## config.mk

```make
export PLATFORM = asap7
export DESIGN_NAME = ha_array_accumulator
export DESIGN_NICKNAME = d
export VERILOG_FILES = /design/src/rtl/ha_acc_pkg.sv /design/src/rtl/ha_row_weigh.sv /design/src/rtl/ha_array_accumulator.sv
export SDC_FILE = /design/constraint.sdc
export NUM_CORES = 1
export LEC_CHECK = 0
export ABC_AREA = 1
export ABC_CLOCK_PERIOD_IN_PS = 1330
export BUFFER_PORTS_ARGS = -buffer_cell BUFx2_ASAP7_75t_R
export CORE_UTILIZATION = 60
export CORNER = TC
export CTS_CLUSTER_SIZE = 16
export DETAILED_ROUTE_END_ITERATION = 10
export PLACE_DENSITY = 0.83
export SETUP_SLACK_MARGIN = 40.0
export SYNTH_ARGS = -nofsm -noshare
export SYNTH_HDL_FRONTEND = slang
export SYNTH_SLANG_ARGS = --single-unit
```

## constraint.sdc

```tcl
# times in ps, capacitances in fF
create_clock -name clk -period 1330 [get_ports clk]
set_input_delay 133 -clock clk [delete_from_list [all_inputs] [get_ports clk]]
set_output_delay 133 -clock clk [all_outputs]
set_load 3 [all_outputs]
```

## src/rtl/ha_acc_pkg.sv

```systemverilog
// Shared types and constants for the half-adder array row accumulator.
// Rows are weighted by 4^i and summed serially into a saturating product.
package ha_acc_pkg;

    localparam int NUM_ROWS = 4;
    localparam int T_W      = 9;
    localparam int B_W      = 7;
    localparam int P_W      = 16;
    localparam int ACC_W    = P_W + 1;
    localparam int ROW_W    = 10;
    localparam int CNT_W    = 2;

    typedef enum logic [1:0] {
        IDLE,
        ACC,
        DONE
    } state_t;

    typedef struct packed {
        logic [T_W-1:0] t;
        logic [B_W-1:0] b;
    } row_t;

    // Row i sits at bit position 2*i of the product.
    function automatic logic [ACC_W-1:0] weigh_row(
        input logic [ROW_W-1:0] rowval,
        input logic [CNT_W-1:0] idx
    );
        return {{(ACC_W-ROW_W){1'b0}}, rowval} << {idx, 1'b0};
    endfunction

endpackage

```

## src/rtl/ha_row_weigh.sv

```systemverilog
// Combines one half-adder row into its 10-bit value: the carry vector
// sits two bit positions above the top vector.
module ha_row_weigh
    import ha_acc_pkg::*;
(
    input  logic [T_W-1:0]   t,
    input  logic [B_W-1:0]   b,
    output logic [ROW_W-1:0] rowval
);

    assign rowval = {1'b0, t} + {1'b0, b, 2'b00};

endmodule

```

## src/rtl/ha_array_accumulator.sv

```systemverilog
// Captures the four half-adder rows, accumulates them one per cycle into a
// 17-bit sum and presents a saturated 16-bit product with valid/ready.
module ha_array_accumulator
    import ha_acc_pkg::*;
(
    input  logic           clk,
    input  logic           rst_n,
    input  logic           in_valid,
    output logic           in_ready,
    input  logic [T_W-1:0] ha_array_0_t,
    input  logic [B_W-1:0] ha_array_0_b,
    input  logic [T_W-1:0] ha_array_1_t,
    input  logic [B_W-1:0] ha_array_1_b,
    input  logic [T_W-1:0] ha_array_2_t,
    input  logic [B_W-1:0] ha_array_2_b,
    input  logic [T_W-1:0] ha_array_3_t,
    input  logic [B_W-1:0] ha_array_3_b,
    output logic           out_valid,
    input  logic           out_ready,
    output logic [P_W-1:0] product,
    output logic           ovf
);

    state_t           state;
    row_t             rows [NUM_ROWS];
    logic [CNT_W-1:0] cnt;
    logic [ACC_W-1:0] acc;

    row_t             sel_row;
    logic [ROW_W-1:0] rowval;
    logic [ACC_W-1:0] acc_next;

    // A single weigher is time-shared across the rows through the cnt mux.
    assign sel_row  = rows[cnt];
    assign acc_next = acc + weigh_row(rowval, cnt);

    ha_row_weigh u_row_weigh (
        .t      (sel_row.t),
        .b      (sel_row.b),
        .rowval (rowval)
    );

    always_ff @(posedge clk) begin
        if (!rst_n) begin
            state     <= IDLE;
            in_ready  <= 1'b1;
            out_valid <= 1'b0;
            product   <= '0;
            ovf       <= 1'b0;
            acc       <= '0;
            cnt       <= '0;
            for (int i = 0; i < NUM_ROWS; i++) begin
                rows[i] <= '0;
            end
        end else begin
            case (state)
                IDLE: begin
                    if (in_valid && in_ready) begin
                        rows[0]  <= {ha_array_0_t, ha_array_0_b};
                        rows[1]  <= {ha_array_1_t, ha_array_1_b};
                        rows[2]  <= {ha_array_2_t, ha_array_2_b};
                        rows[3]  <= {ha_array_3_t, ha_array_3_b};
                        acc      <= '0;
                        cnt      <= '0;
                        in_ready <= 1'b0;
                        state    <= ACC;
                    end
                end

                // The last row's sum is taken straight from acc_next so the
                // product is registered on the same edge that enters DONE.
                ACC: begin
                    acc <= acc_next;
                    cnt <= cnt + 1'b1;
                    if (cnt == CNT_W'(NUM_ROWS - 1)) begin
                        state     <= DONE;
                        out_valid <= 1'b1;
                        product   <= acc_next[P_W] ? {P_W{1'b1}} : acc_next[P_W-1:0];
                        ovf       <= acc_next[P_W];
                    end
                end

                DONE: begin
                    if (out_ready) begin
                        out_valid <= 1'b0;
                        in_ready  <= 1'b1;
                        state     <= IDLE;
                    end
                end

                default: begin
                    state     <= IDLE;
                    in_ready  <= 1'b1;
                    out_valid <= 1'b0;
                end
            endcase
        end
    end

endmodule

```

After elaboration in Yosys (flattened, before gate mapping)
Memory sizes are Yosys's and may differ from the RTL's. A register that Yosys moved wholly into a read port is not among the register bits.
Cells that the tools add are included.
{"block": "totals", "reg_bits": 40, "ramBits": 64, "in_bits": 68, "output_inout_bits": 19, "word_cells": 58, "mem_count": 1}
{"name": "rows", "depth": 4, "width": 16, "rd": 1, "rd_ports_with_merged_regs": 1, "wr": 4, "line_no": "ha_array_accumulator.sv:25", "source": "row_t rows [NUM_ROWS];"}
{"block": "classes", "addsub": 3, "eq_ne": 6, "shifts": 1, "muxes": 26, "bitwise": 6, "reduce_logical": 8}
{"op": "two-way mux 16 bit", "count": 5}
{"op": "case mux 17 bit (2 select lines)", "count": 1}
{"op": "adder 17 bit", "count": 1}
{"op": "two-way mux 17 bit", "count": 1}
{"op": "<< shifter 10 x 3 -> 17 bit", "count": 1}
{"op": "two-way mux 2 bit", "count": 6}
{"op": "adder 9 x 9 -> 10 bit", "count": 1}
{"op": "two-way mux 1 bit", "count": 9}
{"op": "AND reduction 3 bit", "count": 3}
{"op": "inequality test 2 bit, second input constant", "count": 3}
{"op": "case mux 1 bit (3 select lines)", "count": 2}
{"op": "case mux 2 bit (3 select lines)", "count": 1}
{"op": "== test 2 bit, second input constant", "count": 2}
{"op": "OR 1 bit", "count": 4}
{"op": "case mux 2 bit (2 select lines)", "count": 1}
{"op": "AND reduction 2 bit", "count": 2}
{"op": "adder 2 x 1 -> 2 bit, second input constant", "count": 1}
{"op": "== test 2 x 1 -> 1 bit, second input constant", "count": 1}
{"op": "logical NOT 2 bit", "count": 1}
{"op": "inverter 1 bit", "count": 2}
{"op": "nonzero test 2 bit", "count": 1}
{"op": "logical AND 1 bit", "count": 1}

Longest topological paths before layout
Gate-level depths: netlist of the first run.
{"block": "depth", "depth_word": 6, "depth_mapped": 26, "ltp_nobuf": 23}

By module
A second synthesis of the first run with hierarchy kept.
{"block": "unflattened", "cells_unflattened": 906, "area_unflattened_um2": 106.070}
{"mod": "ha_array_accumulator", "n_inst": 1, "cells_per_inst": 859, "area_per_inst_um2": 101.054, "seq_area_each_um2": 30.910}
{"mod": "ha_row_weigh", "n_inst": 1, "cells_per_inst": 47, "area_per_inst_um2": 5.016, "seq_area_each_um2": 0.000}

Worst setup path after synthesis of the first run
No wires, ideal clock.
{"block": "synth_timing", "path_type": "reg-to-reg", "start": "register (tool-made name)", "end": "register product[10]", "setup_time_ps": 20.6, "arrival_time_ps": 632.0, "required_ps": 1309.4, "path_slack_ps": 677.4, "stages_incl_launch_ff": 26, "path_buffers": 3, "synth_period_minus_slack_ps": 652.6, "path_cell_list": "DFFHQNx1 > BUFx12f > INVx6 > BUFx12f > OAI21x1 > NOR2x1 > NOR2x1 > NAND2x1 > INVx1 > FAx1 > AND2x2 > AO21x1 > NOR2x1 > FAx1 > FAx1 > INVx1 > FAx1 > INVx1 > OAI21x1 > AOI21x1 > NOR3x1 > OAI21x1 > NAND2x1 > AOI21x1 > BUFx6f > AOI21x1"}
{"element": "end signal, assigned", "line_no": "ha_array_accumulator.sv:78", "source": "product <= acc_next[P_W] ? {P_W{1'b1}} : acc_next[P_W-1:0];"}
{"element": "end, declared", "line_no": "ha_array_accumulator.sv:20", "source": "output logic [P_W-1:0] product,"}

==> impl_metrics.json, run 1 <==
{
  "status": "complete, no violations",
  "cp-start-kind": "register",
  "routed_wl_um": 1812,
  "fin_skew_ps": 5.886,
  "netlist_top_cells_area": "DFFHQNx1, NOR2x1, AOI21x1",
  "critPathMaxStageDelay_ps": 82,
  "clockRootBuffer": "BUFx4",
  "fin_crit_ps": 800.4,
  "area_delta_synth_final_pct": 6.827,
  "required_ps": 1393,
  "path_class": "register to register",
  "slew_viol_final": 0,
  "relSlewSlack_pct": 26.48,
  "die_h_um": 15.26,
  "dpl_cell_area_um2": 110.4,
  "nFillCells": 904,
  "crit_top_cell": "NOR2x1",
  "cts-resized-gates": 0,
  "viasPerCell": 6.790,
  "power.density_nw_per_um2": 2333,
  "detail_route.wl_per_cell_um": 1.734,
  "clk_pin_slew_ps": 32,
  "core_um2": 171.5,
  "drive_gt1_share_pct": 19.28,
  "switching_share_pct": 37.36,
  "ys_seq_area_share_pct": 29.29,
  "cts_buffers": 9,
  "crit_slowest_cell": "AOI21x1",
  "grt_use_total_pct": 10.09,
  "p_leak_nw": 97.07,
  "post-place-cells": 1029,
  "synth_fa_ha_area_share_pct": 1.534,
  "dr.pass1.iters": 4,
  "synth_common_cells": "INVx1, NOR2x1, DFFHQNx1, AOI21x1, OAI21x1",
  "switching_power_w": 0.00009823,
  "io_buffers": 86,
  "synthesis.nets": 959,
  "ys_async_sr_fraction_pct": 0,
  "num-nets-final": 1018,
  "start_util_pct": 61.54,
  "synthXorXnorAreaFrac_pct": 3.192,
  "cp_max_fo": 33,
  "synthSimpleGateAreaFrac_pct": 23.14,
  "cellInternalPower_w": 0.0001646,
  "syn-cell-area_um2": 105.5,
  "p_clk_share_pct": 22.9,
  "seq_power_share_pct": 41.9,
  "grt_use_m2_pct": 24.17,
  "timing.critical_path.cells": "BUFx3 > INVx8 > NOR2x1 > NOR2x1 > NOR2x1 > NAND2x1 > INVx1 > FAx1 > AND2x2 > AO21x1 > NOR2x1 > FAx1 > FAx1 > INVx1 > FAx1 > AOI21x1 > OAI21x1 > NAND3x1 > AOI21x1 > NAND2x1 > AOI21x1 > NOR2x1",
  "routabilityCongestion": 0.5752,
  "setup_viol": 0,
  "synth-warning-count": 1,
  "cp-end-kind": "register",
  "cp.arrival_ps": 863,
  "grt-ovfl-total": 0,
  "clk_path_buf_depth": 2,
  "ys_seq_elements": 106,
  "post-dp-hpwl_um": 1460,
  "fp.dieW_um": 15.26,
  "timing.final.hold_violations": 0,
  "design_area_um2": 112.7,
  "gr-usage-m4_pct": 2.765,
  "m3_usage_pct": 19.17,
  "synth_cells": 885,
  "cts_setup_buffers": 0,
  "synth_most_common_cell": "INVx1",
  "synth_compound_area_share_pct": 31.48,
  "fin_crit_sh_pct": 60.18,
  "htreeDepth": 3,
  "ir_worst_vdd_mv": 0.7696,
  "rows": 48,
  "grt_pass1_vias": 6820,
  "max_freq_mhz": 1249,
  "grt_busiest_layer": "M2",
  "hp-class": "register to register",
  "combPwrFrac_pct": 35.1,
  "rsz0062_at_grt": "false",
  "cts_hold_buf": 0,
  "tns_ps": 0,
  "synth_comb_area_leader": "compound AO/OA/AOI/OAI gates",
  "holdWs_ps": 51.64,
  "cts_tree": "done",
  "syn_avg_cell_area_um2": 0.1192,
  "grt_pass1_wl_um": 3080,
  "synth-main-ff-cell": "DFFHQNx1",
  "grt_max_degree": 66,
  "io_pins": 87,
  "drtIter0Drc": 168,
  "route.vias.total": 7096,
  "synth.top_cell.area_share_pct": 29.29,
  "clk_latency_ps": 70,
  "diodes": 0,
  "yosysTopAreaCell": "DFFHQNx1",
  "drc": 0,
  "synth_cell_type_count": 36,
  "drv_cap": 0,
  "total_power_w": 0.0002629,
  "ant_nets": 0,
  "worst-slew-pin-transition_ps": 235.3,
  "fin_cells": 1045,
  "dieArea_um2": 232.9,
  "numClockSinks": 106
}
path summary, 6_finish.rpt:
path         startpoint       end  slack [ps]  cells past startpoint
min reg2reg    in_ready  in_ready          52                      1
min            in_ready  in_ready          52                      1
max reg2reg    register       ovf         530                     22
max            register       ovf         530                     22
per-layer routing:
layer / routed length, µm / vias to the layer above
M7: 0 / -
M2: 742 / 3779
M3: 868 / 296
M1: - / 2956
M4: 135 / 65
M6: 0 / 0
M5: 65 / 0
registers in the layout (all words and copies together), names as in the netlist, named ones only:
register / flops
rows: 64
acc: 17
product: 16
cnt: 2
state: 2
in_ready: 1
out_valid: 1
ovf: 1
logic make-up (layout without fill, tap and decap cells):
kind of cell	count (synthesis)	in the layout
buf+inv	208	272
xor+xnor	21	21
compound gates	285	285
flops	106	106
simple gates	256	256
fa+ha+maj	9	9
placed cells by master, fill, tap and decap left out, types with 3 or more instances in the layout:
master,n
AO32x1,6
NAND2x1,70
DFFHQNx1,106
INVx1,161
AO22x1,64
OAI22x1,7
AOI21x1,78
MAJx2,3
FAx1,6
OA21x2,10
BUFx4,9
AO21x1,38
NAND2x2,4
BUFx2,86
NOR3x1,8
XOR2x2,20
NAND3x1,10
NOR2x2,8
BUFx3,3
NOR2x1,127
INVx2,4
OAI21x1,78
AND2x2,23
critical path, delay by kind of cell (launching register included):
kind                       cells  cell delay [ps]
AOI/OAI and AO/OA              5              182
adders and majority gates      4              187
buffers and inverters          4              142
DFF                            1               53
and+or+nand+nor                9              195
power by group through the flow:
stage	logic, W	registers (W)	clock network, W
after global placement	0.0000917	0.000114	0
final	0.0000924	0.000110	0.0000603
after CTS	0.0000925	0.000110	0.0000607
after floorplan	0.0000874	0.000112	0
after global routing	0.0000972	0.000111	0.0000639
after detailed placement	0.0000923	0.000114	0
cell type report:
type | count | area (µm²) | area share (%)
Timing Repair Buffer | 89 | 6.532 | 5.795
Sequential cell | 106 | 30.91 | 27.42
Clock inverter | 4 | 0.6415 | 0.5691
Tap cell | 96 | 2.799 | 2.484
Inverter | 167 | 7.538 | 6.687
Clock buffer | 12 | 1.677 | 1.488
Multi-Input combinational cell | 571 | 62.62 | 55.56
per-stage QoR:
step	setup WS, ps	utilization [%]
floorplan	677.4	-
global placement	566.3	64.39
detailed placement	552.1	64.39
CTS	545.2	65.74
global route	491.5	65.74
finish	529.6	65.74
Note: power is estimated with default switching activity, not from simulation.
==> inputs of run 2 (changes only) <==
ABC_CLOCK_PERIOD_IN_PS = 740   (was 1330)
clock period = 740 ps   (was 1330 ps; I/O delays follow)
==> run 2 against run 1 <==
  * Non-clock buffer count grew 30
  * Sequential power up 78%
  * Sequential cell count stayed put
  * Critical path depth up 1
  * Clock-buffer cell count is 1 lower
  * Global-route usage grew 0.14 points
  * Design area grew 3.6%
  * Cell count up 3.0%
  * Highest routed layer unchanged
==> impl_metrics.json, run 2 (synthesis results as in run 1) <==
{
  "fin_crit_ps": 664.8,
  "routed-wl-m3_um": 935,
  "dieArea_um2": 232.9,
  "post-dp-hpwl_um": 1444,
  "worst-slew-pin-transition_ps": 223.9,
  "dr_wl_m4_um": 163,
  "core_um2": 171.5,
  "grt_pass1_vias": 6902,
  "clockRootBuffer": "BUFx4",
  "ant_nets": 0,
  "cts_buffers": 9,
  "top_register": "rows",
  "cp-end-kind": "register",
  "relSlewSlack_pct": 30.03,
  "fin_crit_sh_pct": 89.83,
  "numClockSinks": 106,
  "slew_viol_final": 0,
  "route.vias.total": 7393,
  "htreeDepth": 3,
  "drv_cap": 0,
  "routabilityCongestion": 0.5697,
  "io_buffers": 86,
  "timing.final.hold_violations": 0,
  "wl_m2_um": 757,
  "diodes": 0,
  "drive_gt1_share_pct": 21.94,
  "die_h_um": 15.26,
  "clk_path_buf_depth": 2,
  "fin_cells": 1076,
  "largest_reg_flops": 64,
  "detail_route.wl_per_cell_um": 1.775,
  "required_ps": 797,
  "grt_use_total_pct": 10.23,
  "num-nets-final": 1049,
  "grt-ovfl-total": 0,
  "cts_tree": "done",
  "setup_viol": 0,
  "cp.arrival_ps": 722,
  "path_class": "register to register",
  "tns_ps": 0,
  "final_common_cell": "INVx1",
  "ir_worst_vdd_mv": 1.432,
  "clk_latency_ps": 72,
  "area_delta_synth_final_pct": 10.71,
  "io_pins": 87,
  "start_util_pct": 61.54,
  "hp-class": "primary input to register",
  "rsz0062_at_grt": "false",
  "drc": 0,
  "viasPerCell": 6.871,
  "dr.pass1.iters": 4,
  "power.density_nw_per_um2": 4229,
  "rows": 48,
  "grt_pass1_wl_um": 3124,
  "r2r_slack_ps": 75,
  "routed_wl_um": 1910,
  "max_freq_mhz": 1504,
  "status": "complete, no violations",
  "grt_max_degree": 66,
  "clk_pin_slew_ps": 40,
  "cp-start-kind": "register",
  "cp_max_fo": 8,
  "fp.dieW_um": 15.26,
  "p_leak_nw": 104.5,
  "hp-start": "ha_array_3_t[3]",
  "final_cell_mix": "INVx1, NOR2x1, DFFHQNx1",
  "post-place-cells": 1033,
  "fin_skew_ps": 7.484,
  "drtIter0Drc": 162,
  "reg_top3": "rows (64), acc (17), product (16)"
}
## run 2: final cells by class
type	instances	area [µm²]
clock buffer	11	1.793
clock inverter	5	1.385
fill	900	54.65
inverter	167	7.538
multi-input combinational	571	62.62
sequential	106	30.92
tap	96	2.799
timing repair buffer	119	9.667
timing repair inverter	1	0.08748
## run 2: what timing repair did
action	4_1_cts	5_1_grt
cloned	0	2
setup buffers	2	23
endpoints found under the setup margin	17	18
resized for setup	0	5
pin swaps	1	6
hold buffers	0	0
## run 2: metrics by stage
| stage | worst slack, ps | area, µm² | total power [W] | hold slack [ps] | util (%) |
|---|---|---|---|---|---|
| floorplan | 87.40 | 105.5 | 0.0003588 | 50.14 | - |
| global route | 35.00 | 116.8 | 0.0005087 | 12.25 | 68.13 |
| global placement | 28.44 | 110.9 | 0.0003713 | 51.02 | 64.66 |
| CTS | 54.48 | 114.3 | 0.0004879 | 16.15 | 66.65 |
| detailed placement | 20.08 | 110.9 | 0.0003723 | 51.70 | 64.66 |
| finish | 75.23 | 116.8 | 0.0004940 | 13.70 | 68.13 |
## run 2: report_power, final
| group | internal (W) | leakage, nW | total, W | switching, W |
|---|---|---|---|---|
| logic | 0.0000679 | 77.6 | 0.000176 | 0.000108 |
| clock network | 0.0000546 | 3.34 | 0.000121 | 0.0000668 |
| registers | 0.000186 | 23.6 | 0.000196 | 0.00000990 |
| total | 0.000309 | 105 | 0.000494 | 0.000185 |
## run 2: routing by layer
layer | global-route usage [%] | share of wire, % | vias to the layer above
M5 | 2.502 | 2.8 | 0
M7 | 0 | 0 | -
M1 | - | - | 3017
M4 | 2.783 | 8.5 | 64
M3 | 20.21 | 49 | 377
M6 | 0 | 0 | 0
M2 | 24.24 | 40 | 3935
## run 2: critical path, stage by stage (launching register included)
cell      delay, ps
DFFHQNx2         88
BUFx12f          30
OAI21x1          15
NOR2x1           14
NOR2x1           22
NAND2x1          17
INVx1            17
FAx1             55
AND2x2           32
AO21x1           28
NOR2x1           19
FAx1             29
FAx1             47
INVx1            25
FAx1             46
INVx1            20
OAI21x1          17
AOI21x1          13
NOR3x1           17
OAI21x1          15
NAND2x1          15
AOI21x1          17
BUFx4f           31
AOI21x1          15
## run 2: worst paths after layout
kind                            cells past startpoint           to
worst max-delay path                               23  product[13]
worst min-delay path                                2  rows[3][10]
worst max register to register                     23  product[13]
worst min register to register                      1     in_ready
